--- src/rtl/dq_wr_burst_seq.sv ---
// dq_wr_burst_seq: write-burst sequencer for one DDR3 byte lane driving 4:1 DDR output serdes.
// Accepts BL8 write commands. After a programmable latency it drives the DQS/DQ serdes
// parallel data and tristate inputs in the clk_div domain. It generates the preamble,
// the burst, the postamble and the write-data fetch strobe. Back-to-back bursts merge
// without a gap.
//
// Optional feature: define WSEQ_ODT_EN to add the odt output. odt is high in every
// preamble, burst and postamble cycle.
//
// Ports:
//   clk_div    serdes parallel clock (clk/2); the only clock
//   rst_n      asynchronous active-low reset
//   wlat       write latency in clk_div cycles; change only while busy = 0
//   cmd_valid  write command request
//   cmd_ready  command accepted when cmd_valid & cmd_ready
//   wdata_req  fetch strobe; wdata is sampled at the end of this cycle
//   wdata      beat data; bits [4i+3:4i] go to DQ i, and bit 4i is first in time
//   dq_din     to DQ serdes din
//   dq_tin     to DQ serdes tin (shared by all DQ; 1 = high-Z)
//   dqs_din    to DQS serdes din
//   dqs_tin    to DQS serdes tin
//   odt        (WSEQ_ODT_EN only) termination enable, aligned with dqs_tin
//   busy       a command is pending or DQS is driven
// Every output is registered. Bit 0 of each 4-bit group is first on the wire.
module dq_wr_burst_seq #(
  parameter int unsigned NUM_DQ    = 8,
  parameter int unsigned WLAT_BITS = 4
) (
  input  logic                  clk_div,
  input  logic                  rst_n,
  input  logic [WLAT_BITS-1:0]  wlat,
  input  logic                  cmd_valid,
  output logic                  cmd_ready,
  output logic                  wdata_req,
  input  logic [4*NUM_DQ-1:0]   wdata,
  output logic [4*NUM_DQ-1:0]   dq_din,
  output logic [3:0]            dq_tin,
  output logic [3:0]            dqs_din,
  output logic [3:0]            dqs_tin,
`ifdef WSEQ_ODT_EN
  output logic                  odt,
`endif
  output logic                  busy
);

  localparam int unsigned Depth = 2**WLAT_BITS + 1;

  // During cycle c, sched_q[k] means that a burst's first data cycle (B0) falls in cycle c+1+k.
  logic [Depth-1:0] sched_q, sched_d;
  // b0_cur_q: cycle c is a B0. b0_prev_q: cycle c-1 was a B0.
  logic             b0_cur_q, b0_prev_q;

  logic             accept;
  // Flags describing the output cycle n = c+1 that is computed at the end of cycle c.
  logic             b0_n, b0_np1, b0_nm1, b0_nm2;
  logic             is_burst, is_pre, is_post;

  logic                 cmd_ready_d, wdata_req_d, busy_d;
  logic [4*NUM_DQ-1:0]  dq_din_d;
  logic [3:0]           dq_tin_d, dqs_din_d, dqs_tin_d;
`ifdef WSEQ_ODT_EN
  logic                 odt_d;
`endif

  // State register
  always_ff @(posedge clk_div or negedge rst_n) begin
    if (!rst_n) begin
      sched_q   <= '0;
      b0_cur_q  <= 1'b0;
      b0_prev_q <= 1'b0;
      cmd_ready <= 1'b1;
      wdata_req <= 1'b0;
      busy      <= 1'b0;
      dq_din    <= '0;
      dq_tin    <= 4'hF;
      dqs_din   <= 4'h0;
      dqs_tin   <= 4'hF;
`ifdef WSEQ_ODT_EN
      odt       <= 1'b0;
`endif
    end else begin
      sched_q   <= sched_d;
      b0_cur_q  <= b0_n;
      b0_prev_q <= b0_cur_q;
      cmd_ready <= cmd_ready_d;
      wdata_req <= wdata_req_d;
      busy      <= busy_d;
      dq_din    <= dq_din_d;
      dq_tin    <= dq_tin_d;
      dqs_din   <= dqs_din_d;
      dqs_tin   <= dqs_tin_d;
`ifdef WSEQ_ODT_EN
      odt       <= odt_d;
`endif
    end
  end

  // Next-state: advance the schedule and insert a newly accepted command.
  always_comb begin
    accept  = cmd_valid & cmd_ready;
    sched_d = sched_q >> 1;
    // An accept in cycle A places B0 at A+wlat+2. Relative to the next cycle, that is index wlat.
    if (accept) sched_d[wlat] = 1'b1;
    b0_n   = sched_q[0];
    b0_np1 = sched_d[0];
    b0_nm1 = b0_cur_q;
    b0_nm2 = b0_prev_q;
  end

  // Outputs for the next cycle. Priority order: burst, then preamble, then postamble, then idle.
  always_comb begin
    is_burst = b0_n | b0_nm1;
    is_pre   = b0_np1 & ~is_burst;
    is_post  = b0_nm2 & ~is_burst;

    cmd_ready_d = ~accept;
    wdata_req_d = b0_np1 | b0_n;
    busy_d      = (|sched_d) | b0_n | b0_nm1 | b0_nm2;
    // Data fetched in the previous cycle appears on the wire now. Otherwise the output is 0.
    dq_din_d    = wdata_req ? wdata : '0;

    dqs_din_d = 4'h0;
    dqs_tin_d = 4'hF;
    dq_tin_d  = 4'hF;
    if (is_burst) begin
      dqs_din_d = 4'b0101;
      dqs_tin_d = 4'h0;
      dq_tin_d  = 4'h0;
    end else if (is_pre && is_post) begin
      // A one-cycle gap between bursts keeps DQS driven low for the whole cycle.
      dqs_tin_d = 4'h0;
    end else if (is_pre) begin
      dqs_tin_d = 4'b0011;
    end else if (is_post) begin
      dqs_tin_d = 4'b1100;
    end
`ifdef WSEQ_ODT_EN
    odt_d = is_burst | is_pre | is_post;
`endif
  end

endmodule

--- config.mk ---
export PLATFORM = ihp-sg13g2
export DESIGN_NAME = dq_wr_burst_seq
export DESIGN_NICKNAME = d
export VERILOG_FILES = /design/src/rtl/dq_wr_burst_seq.sv
export SDC_FILE = /design/constraint.sdc
export NUM_CORES = 1
export LEC_CHECK = 0
export ABC_AREA = 1
export BUFFER_PORTS_ARGS = -buffer_cell sg13g2_buf_2
export CORE_ASPECT_RATIO = 0.9
export CORE_MARGIN = 18
export CORE_UTILIZATION = 41
export DETAILED_ROUTE_END_ITERATION = 10
export PLACE_DENSITY = 0.78
export RECOVER_POWER = 25
export SYNTH_ARGS = -nofsm -noshare
export SYNTH_HDL_FRONTEND = slang
export SYNTH_SLANG_ARGS = --single-unit
--- constraint.sdc ---
create_clock -name clk_div -period 1.2 [get_ports clk_div]
set_clock_uncertainty 0.1 [all_clocks]
set_input_delay 0.24 -clock clk_div [delete_from_list [all_inputs] [get_ports clk_div]]
set_output_delay 0.24 -clock clk_div [all_outputs]
set_load 0.05 [all_outputs]
# Word level (Yosys, flattened, before mapping)
# Cells that the tools add are included.
# W data, S select, Z words.
classes:
  magnitude_cmp: 2
  bitwise_logic: 11
  mux: 10
  n_reduce_logical: 3
ops:
  columns: ["op", "count"]
  rows:
  - ["$mux W32", 1]
  - ["$reduce_or A17 Y1", 1]
  - ["$mux W16", 1]
  - ["$mux W4", 4]
  - ["$or A16 B16 Y16", 1]
  - ["$lt A4 B6 Y1 const B", 1]
  - ["$or A1 B1 Y1", 5]
  - ["$demux W1 S4", 1]
  - ["$ge A4 B1 Y1 const B", 1]
  - ["$and A1 B1 Y1", 3]
  - ["$mux W3", 1]
  - ["$logic_and A1 B1 Y1", 2]
  - ["$mux W2", 1]
  - ["$not A1 Y1", 2]
  - ["$mux W1", 1]
word_totals:
  regBits: 66
  in_bits: 39
  output_inout_bits: 47
  word_cells: 36

# Depth between registers and ports, before layout
# Gate-level depths: netlist of the first run.
depth:
  depth_word: 10
  depth_mapped: 9
  ltp_nobuf: 9

# Worst setup path before layout of the first run
# Ideal clock, no wire load.
synth_timing:
  kind: "register to register"
  startpoint: "register cmd_ready"
  endpoint: "register busy"
  arrival_time_ns: 0.751
  period_less_slack_ns: 0.969
  t_required_ns: 0.982
  stages_incl_launch_ff: 8
  setup_slack_ns: 0.231
  path_cell_list: "dfrbpq_1 -> inv_4 -> nand3_1 -> nor2_2 -> a21oi_1 -> nand2_1 -> nor2_1 -> nand3_1"
synth_between:
  elab_chain_len: 6
synth_rtl:
  columns: ["item", "line", "rtl"]
  rows:
  - ["start, declared", "33", "output logic cmd_ready,"]
  - ["start signal, assigned", "85", "cmd_ready <= cmd_ready_d;"]
  - ["$and A1 B1 Y1", "100", "accept = cmd_valid & cmd_ready;"]
  - ["$mux W16", "103", "if (accept) sched_d[wlat] = 1'b1;"]
  - ["$reduce_or A17 Y1", "118", "busy_d = (|sched_d) | b0_n | b0_nm1 | b0_nm2;"]
  - ["$or A1 B1 Y1 (3 in series)", "118", null]
  - ["named net busy_d", "58", "logic cmd_ready_d, wdata_req_d, busy_d;"]
  - ["end signal, assigned", "87", "busy <= busy_d;"]
  - ["end, declared", "43", "output logic busy"]
# The timed path passes the listed nets, and every way through them passes these cells.

# Worst setup path in the final report of the first run
layout_timing:
  startpoint: "register wdata_req"
  endpoint: "output wdata_req"
layout_lines:
  columns: ["item", "line", "rtl"]
  rows:
  - ["start, declared", "34", "output logic wdata_req,"]
  - ["start signal, assigned", "86", "wdata_req <= wdata_req_d;"]
# No word-level cell between the ends.

==> run metrics, run 1 <==
outcome=complete, but fails checks; failing checks=max-fanout violations; Die X=139 µm; crit path DAT=approximately 0.77 ns; Clk Latency, worst-skew pair=0.33 ns; CTS max path bufs=2; Hold Path Depth=3; CP peak stage delay=0.25 ns; leakage=270 nW; Hold EP=cmd_ready; dpl cells=just over 300; Slew headroom=91.2%; worst slew pin tran=0.221 ns; RR Startpoint=cmd_ready; number of global-route vias before repair=about 1700; library cells used by synthesis=14; HPWL after DPL=5760 µm; Final Cell Area=about 0.0057 mm²; hold path startpoint=cmd_valid; FF+latch count, synth=57; via count=~1700; R2R depth=7; Post-CTS Setup Inserts=0; ant diodes=0; Period minus WS final=1.11 ns; commonest non-fill, non-tap cell in the layout=buf_2; RSZ-0062 raised after global routing=no; chip height=129 µm; DR WL Metal4=138 µm; Peak VDD IR=12.6 mV; WL/cell=approximately 22 µm; worst path required time=about 0.86 ns; critical path, cell by cell=buf_2; CP Buf/Inv Count=1; drt first pass iters=4; CTS Sinks=between 50 and 60; Final Util=between 60% and 70%; XOR/XNOR Fraction of Synth Area=0%; critical path endpoint category=primary output; tap cells=0; initial drt markers=52; setup ws final=0.0908 ns; Critical Path Fanout Max=7; Simple-Gate Fraction of Synth Area=around 17%; critical setup path kind=reg2out; Routed WL=7960 µm; Post-CTS Resized=0; largest family of logic cells by synthesized area=simple AND/OR/NAND/NOR gates; nets=395; I/O pin cnt=86; fill cell count=477; DRT Metal2 WL=4780 µm; max-fanout violation count=1; initial antenna violation count=0; Tightest Hold Check Type=in2reg; internal power=slightly above 4 mW; Worst-path clk slew=0.03 ns; biggest regs=dq_din (32), sched_q (16), dqs_tin (2); CP Launch Type=flip-flop; Finished Layout Cells=361; CTS tree=done; Post-Place Worst Slack=0.0767 ns; Port Buffers=83; power consumption=5.36 mW; P_sw=1.21 mW; power share of the sequential group=54.1%; Slowest cell on crit path=dfrbpq_1; Layout area overhead=44.8%; root buf cell=buf_4; Residual DRC=0; Clk network pwr share=between 20 and 30%; post-route ant nets=0; share of post-route cells with drive strength above 1=28.8%; sequential area share after synthesis=71.5%; H-tree Lvls=4; post-synthesis mux area share=0%; Core Box Area=0.00928 mm²; max-slew violation count=0; MaxCap Viol Count=0; first-pass GRT wire length=11900 µm; Starting Density=42.1%; PwrDens=949 mW/mm²; GPL Wtd Cong=0.559; area post-placement=0.00471 mm²; CTS Buf Count=17; Mapped Cells=216; Hold Vio Cnt, Final=0; Avg Inst Size Synth=approximately 18 µm²; total negative slack=0 ns; yosys warns=1; Compound-Gate Fraction of Synth Area=1.16%; Reg with most FFs=dq_din; max FFs per register=32; GR Overflow Total=0; endpoints failing setup=0; Mapped Area=slightly below 0.004 mm²; Hold Slack=0.0171 ns; Total GRT Usage=6.47%; largest net degree at the start of global routing=17; via/cell ratio=4.65; Peak Freq=902 MHz; Logic pwr share=~17%; sw frac=22.6%; row count=24; Metal3 wire length=between 3000 and 4000 µm; Final period util=92.4%; CP delay by family, top=flip-flops; RR Endpoint=busy; R2R setup slack=0.16 ns; most frequent cells in the layout=83 x buf_2, 63 x inv_1, 57 x dfrbpq_1; die area=0.0178 mm²
-- how the worst max path moves through the flow --
| stage | cells after the start | end | slack [ns] | startpoint |
|---|---|---|---|---|
| final | 1 | wdata_req | 0.09 | wdata_req |
| after global routing | 1 | wdata_req | 0.01 | wdata_req |
| after CTS | 1 | wdata_req | 0.05 | wdata_req |
| after detailed placement | 7 | busy | 0.08 | wlat[1] |
| after global placement | 9 | busy | 0.11 | wlat[2] |
| after floorplan | 7 | busy | 0.23 | cmd_ready |
-- power groups by stage --
stage               sequential (mW)  clock [mW]  combinational, mW
finish                         2.90        1.57              0.890
global route                   2.92        1.69              0.953
CTS                            2.90        1.61              0.894
detailed placement             2.92           0              0.828
global placement               2.92           0              0.818
floorplan                      3.16           0              0.295
-- synth_stat cells --
master / instances / share of area [%]
a21oi_1: 5 / 1.2
buf_1: 12 / 2.2
dfrbpq_1: 57 / 72
inv_1: 56 / 7.8
inv_4: 1 / 0.28
nand2_1: 48 / 8.9
nand2b_1: 5 / 1.2
nand3_1: 8 / 1.9
nor2_1: 17 / 3.2
nor2_2: 2 / 0.56
nor3_1: 2 / 0.46
nor3_2: 1 / 0.42
or2_1: 1 / 0.23
tielo: 1 / 0.19
-- per-layer routing --
metal / part of all wire, % / GRT usage [%] / vias up
Metal3: 38 / 8.35 / 24
Metal4: 1.7 / 0 / 0
Metal5: 0 / 0 / -
Metal1: - / - / 939
Metal2: 60 / 19.2 / 717
-- layout make-up --
| class | instances | area, µm² | share of cell area (%) |
|---|---|---|---|
| Sequential cell | 57 | 2790 | 49.4 |
| Timing Repair Buffer | 132 | 1400 | 24.8 |
| Multi-Input combinational cell | 89 | 700 | 12.4 |
| Clock buffer | 17 | 392 | 6.93 |
| Inverter | 57 | 316 | 5.59 |
| Clock inverter | 7 | 38.1 | 0.674 |
| Tie cell | 2 | 14.5 | 0.257 |
-- cell families after synthesis --
kind of cell / count (synthesis)
simple gates: 84
buf+inv: 69
flops: 57
compound gates: 5
other cells: 1
-- timing repair --
action                     in CTS  in global routing
setup endpoints to repair       0                  0
hold endpoints to repair       32                  0
hold buffers                   32                  0
Power figures use the tool's default switching activity.
==> inputs of run 2 (changes only) <==
- PLACE_DENSITY: 0.78 -> 0.81
- REMOVE_ABC_BUFFERS: unset -> 1
- clock period: 1.2 -> 1 ns (I/O delays scaled with it)
==> run 2 against run 1 <==
Critical endpoint is now busy. Sequential power grew 21%. Die area unchanged. Largest cell class unchanged. Via count rose by 7.6%. The flow finishes with violations (max-fanout violations, negative setup slack). Utilization increased by 5.2 points. Sequential cell count unchanged.
==> run metrics, run 2 (synthesis results as in run 1) <==
post-route ant nets=0 (unchanged); Core Box Area=0.00928 mm² (unchanged); max-slew violation count=0 (unchanged); worst path required time=1.10 ns (was 0.86 ns); crit path DAT=1.12 ns (was 0.77 ns); Peak VDD IR=12.1 mV (was 12.6 mV); tap cells=0 (unchanged); row count=24 (unchanged); GR Overflow Total=0 (unchanged); PwrDens=1090 mW/mm² (was 949 mW/mm²); Starting Density=42.1% (unchanged); CTS Buf Count=17 (unchanged); Total GRT Usage=6.95% (was 6.47%); Peak Freq=981 MHz; most frequent cells in the layout=73 x buf_2, 58 x inv_1, 53 x dfrbpq_1 (was 83 x buf_2, 63 x inv_1, 57 x dfrbpq_1); Clk Latency, worst-skew pair=0.32 ns (was 0.33 ns); area post-placement=0.00490 mm² (was 0.00471 mm²); CP Launch Type=flip-flop (unchanged); Residual DRC=0 (unchanged); Critical Path Fanout Max=5 (was 7); MaxCap Viol Count=0 (unchanged); largest net degree at the start of global routing=17 (unchanged); nets=414 (was 395); setup ws final=-0.0198 ns (was 0.0908 ns); crit path launch=cmd_ready (was wdata_req); WL/cell=23.5 µm (was 22.0 µm); Port Buffers=83 (unchanged); root buf cell=buf_4 (unchanged); Reg with most FFs=dq_din (unchanged); leakage=255 nW (was 270 nW); die area=0.0178 mm² (unchanged); share of post-route cells with drive strength above 1=33.9% (was 28.8%); Worst setup endpoint=busy (was wdata_req); CTS tree=done (unchanged); HPWL after DPL=5930 µm (was 5760 µm); Final Cell Area=0.00614 mm² (was 0.00565 mm²); biggest regs=dq_din (32), sched_q (16), dqs_tin (2) (unchanged); RR Endpoint=busy (unchanged); RR Startpoint=cmd_ready (unchanged); total negative slack=-0.0366 ns (was 0 ns); initial drt markers=137 (was 52); Worst-path clk slew=0.03 ns (about the same); RSZ-0062 raised after global routing=yes (was no); Slew headroom=90.3% (was 91.2%); first-pass GRT wire length=13000 µm (was 11900 µm); Hold Vio Cnt, Final=0 (unchanged); critical path endpoint category=flip-flop (was primary output); critical setup path kind=reg2reg (was reg2out); R2R setup slack=-0.02 ns (was 0.16 ns); max-fanout violation count=1 (unchanged); drt first pass iters=4 (unchanged); outcome=complete, but fails checks (unchanged); CTS Sinks=57 (unchanged); via count=1808 (was 1680); initial antenna violation count=0 (unchanged); failing checks=max-fanout violations, negative setup slack (was max-fanout violations); max FFs per register=32 (unchanged); Post-Place Worst Slack=-0.0903 ns (was 0.0767 ns); Hold Path Depth=3 (unchanged); GPL Wtd Cong=0.551 (was 0.559); Period minus WS final=1.02 ns; Final period util=102%; R2R depth=8 (was 7); via/cell ratio=4.76 (was 4.65); worst slew pin tran=0.243 ns (was 0.221 ns); H-tree Lvls=4 (unchanged); commonest non-fill, non-tap cell in the layout=buf_2 (unchanged); Hold Slack=0.0425 ns (was 0.0171 ns); CTS max path bufs=2 (unchanged); I/O pin cnt=86 (unchanged); Routed WL=8940 µm (was 7960 µm); power consumption=6.72 mW (was 5.36 mW); ant diodes=0 (unchanged); endpoints failing setup=2 (was 0); number of global-route vias before repair=1824 (was 1720); chip height=129 µm (unchanged); Die X=139 µm (unchanged); Tightest Hold Check Type=in2reg (unchanged); Layout area overhead=57.3% (was 44.8%)
==> run 2: cell count changes in the layout (fill, tap and decap cells not counted), moves of 5 or more <==
cell,before,now
buf_8,16,31
buf_2,83,73
inv_1,63,58
buf_1,17,26
==> run 2: how the worst min path moves through the flow <==
stage	from	to	slack [ns]
final	wlat[0]	sched_q[15]	0.04
after global routing	wlat[0]	sched_q[15]	0.02
after CTS	wlat[0]	sched_q[15]	0.02
after floorplan	sched_q[0]	b0_cur_q	0.09
after global placement	sched_q[0]	b0_cur_q	0.10
after detailed placement	sched_q[0]	b0_cur_q	0.10
==> run 2: what timing repair did <==
item	in CTS	in global routing
setup buffers	1	4
pin swaps	0	4
hold buffers	33	0
endpoints found under the hold margin	33	0
endpoints found under the setup margin	10	18
resized for setup	17	28
==> run 2: routing by layer <==
| layer | part of all wire, % | global-route usage [%] | wire, µm |
|---|---|---|---|
| Metal4 | 2.0 | 0.275 | 179 |
| Metal3 | 40 | 10.0 | 3550 |
| Metal2 | 58 | 18.9 | 5210 |
| Metal5 | 0 | 0 | 0 |
==> run 2: worst max-delay path, cell delays in order (launching register included) <==
cell and delay (ns):
dfrbpq_2 0.20, inv_4 0.04, nand3_1 0.07, buf_4 0.10, nor2_2 0.14, a21oi_2 0.10
nand2_1 0.06, nor2_1 0.04, nand3_1 0.04
==> run 2: final cells by class <==
| class | instances | area, µm² |
|---|---|---|
| sequential | 57 | 2800 |
| fill | 438 | 3140 |
| tie | 2 | 14.5 |
| inverter | 57 | 328 |
| timing repair buffer | 151 | 1830 |
| clock inverter | 7 | 38.1 |
| multi-input combinational | 89 | 733 |
| clock buffer | 17 | 392 |
==> run 2: per-stage QoR <==
| stage | instances | utilization (%) |
|---|---|---|
| 2_1_floorplan | 205 | - |
| 3_3_place_gp | 318 | 52.8 |
| 3_5_place_dp | 318 | 52.8 |
| 4_1_cts | 376 | 64.5 |
| 5_1_grt | 380 | 66.2 |
| 6_report | 380 | 66.2 |
==> run 2: power breakdown <==
part           switching [mW]  total [mW]  internal, mW
clock network           0.661        1.88          1.22
registers              0.0698        3.50          3.43
logic                   0.787        1.33         0.545
total                    1.52        6.72          5.20
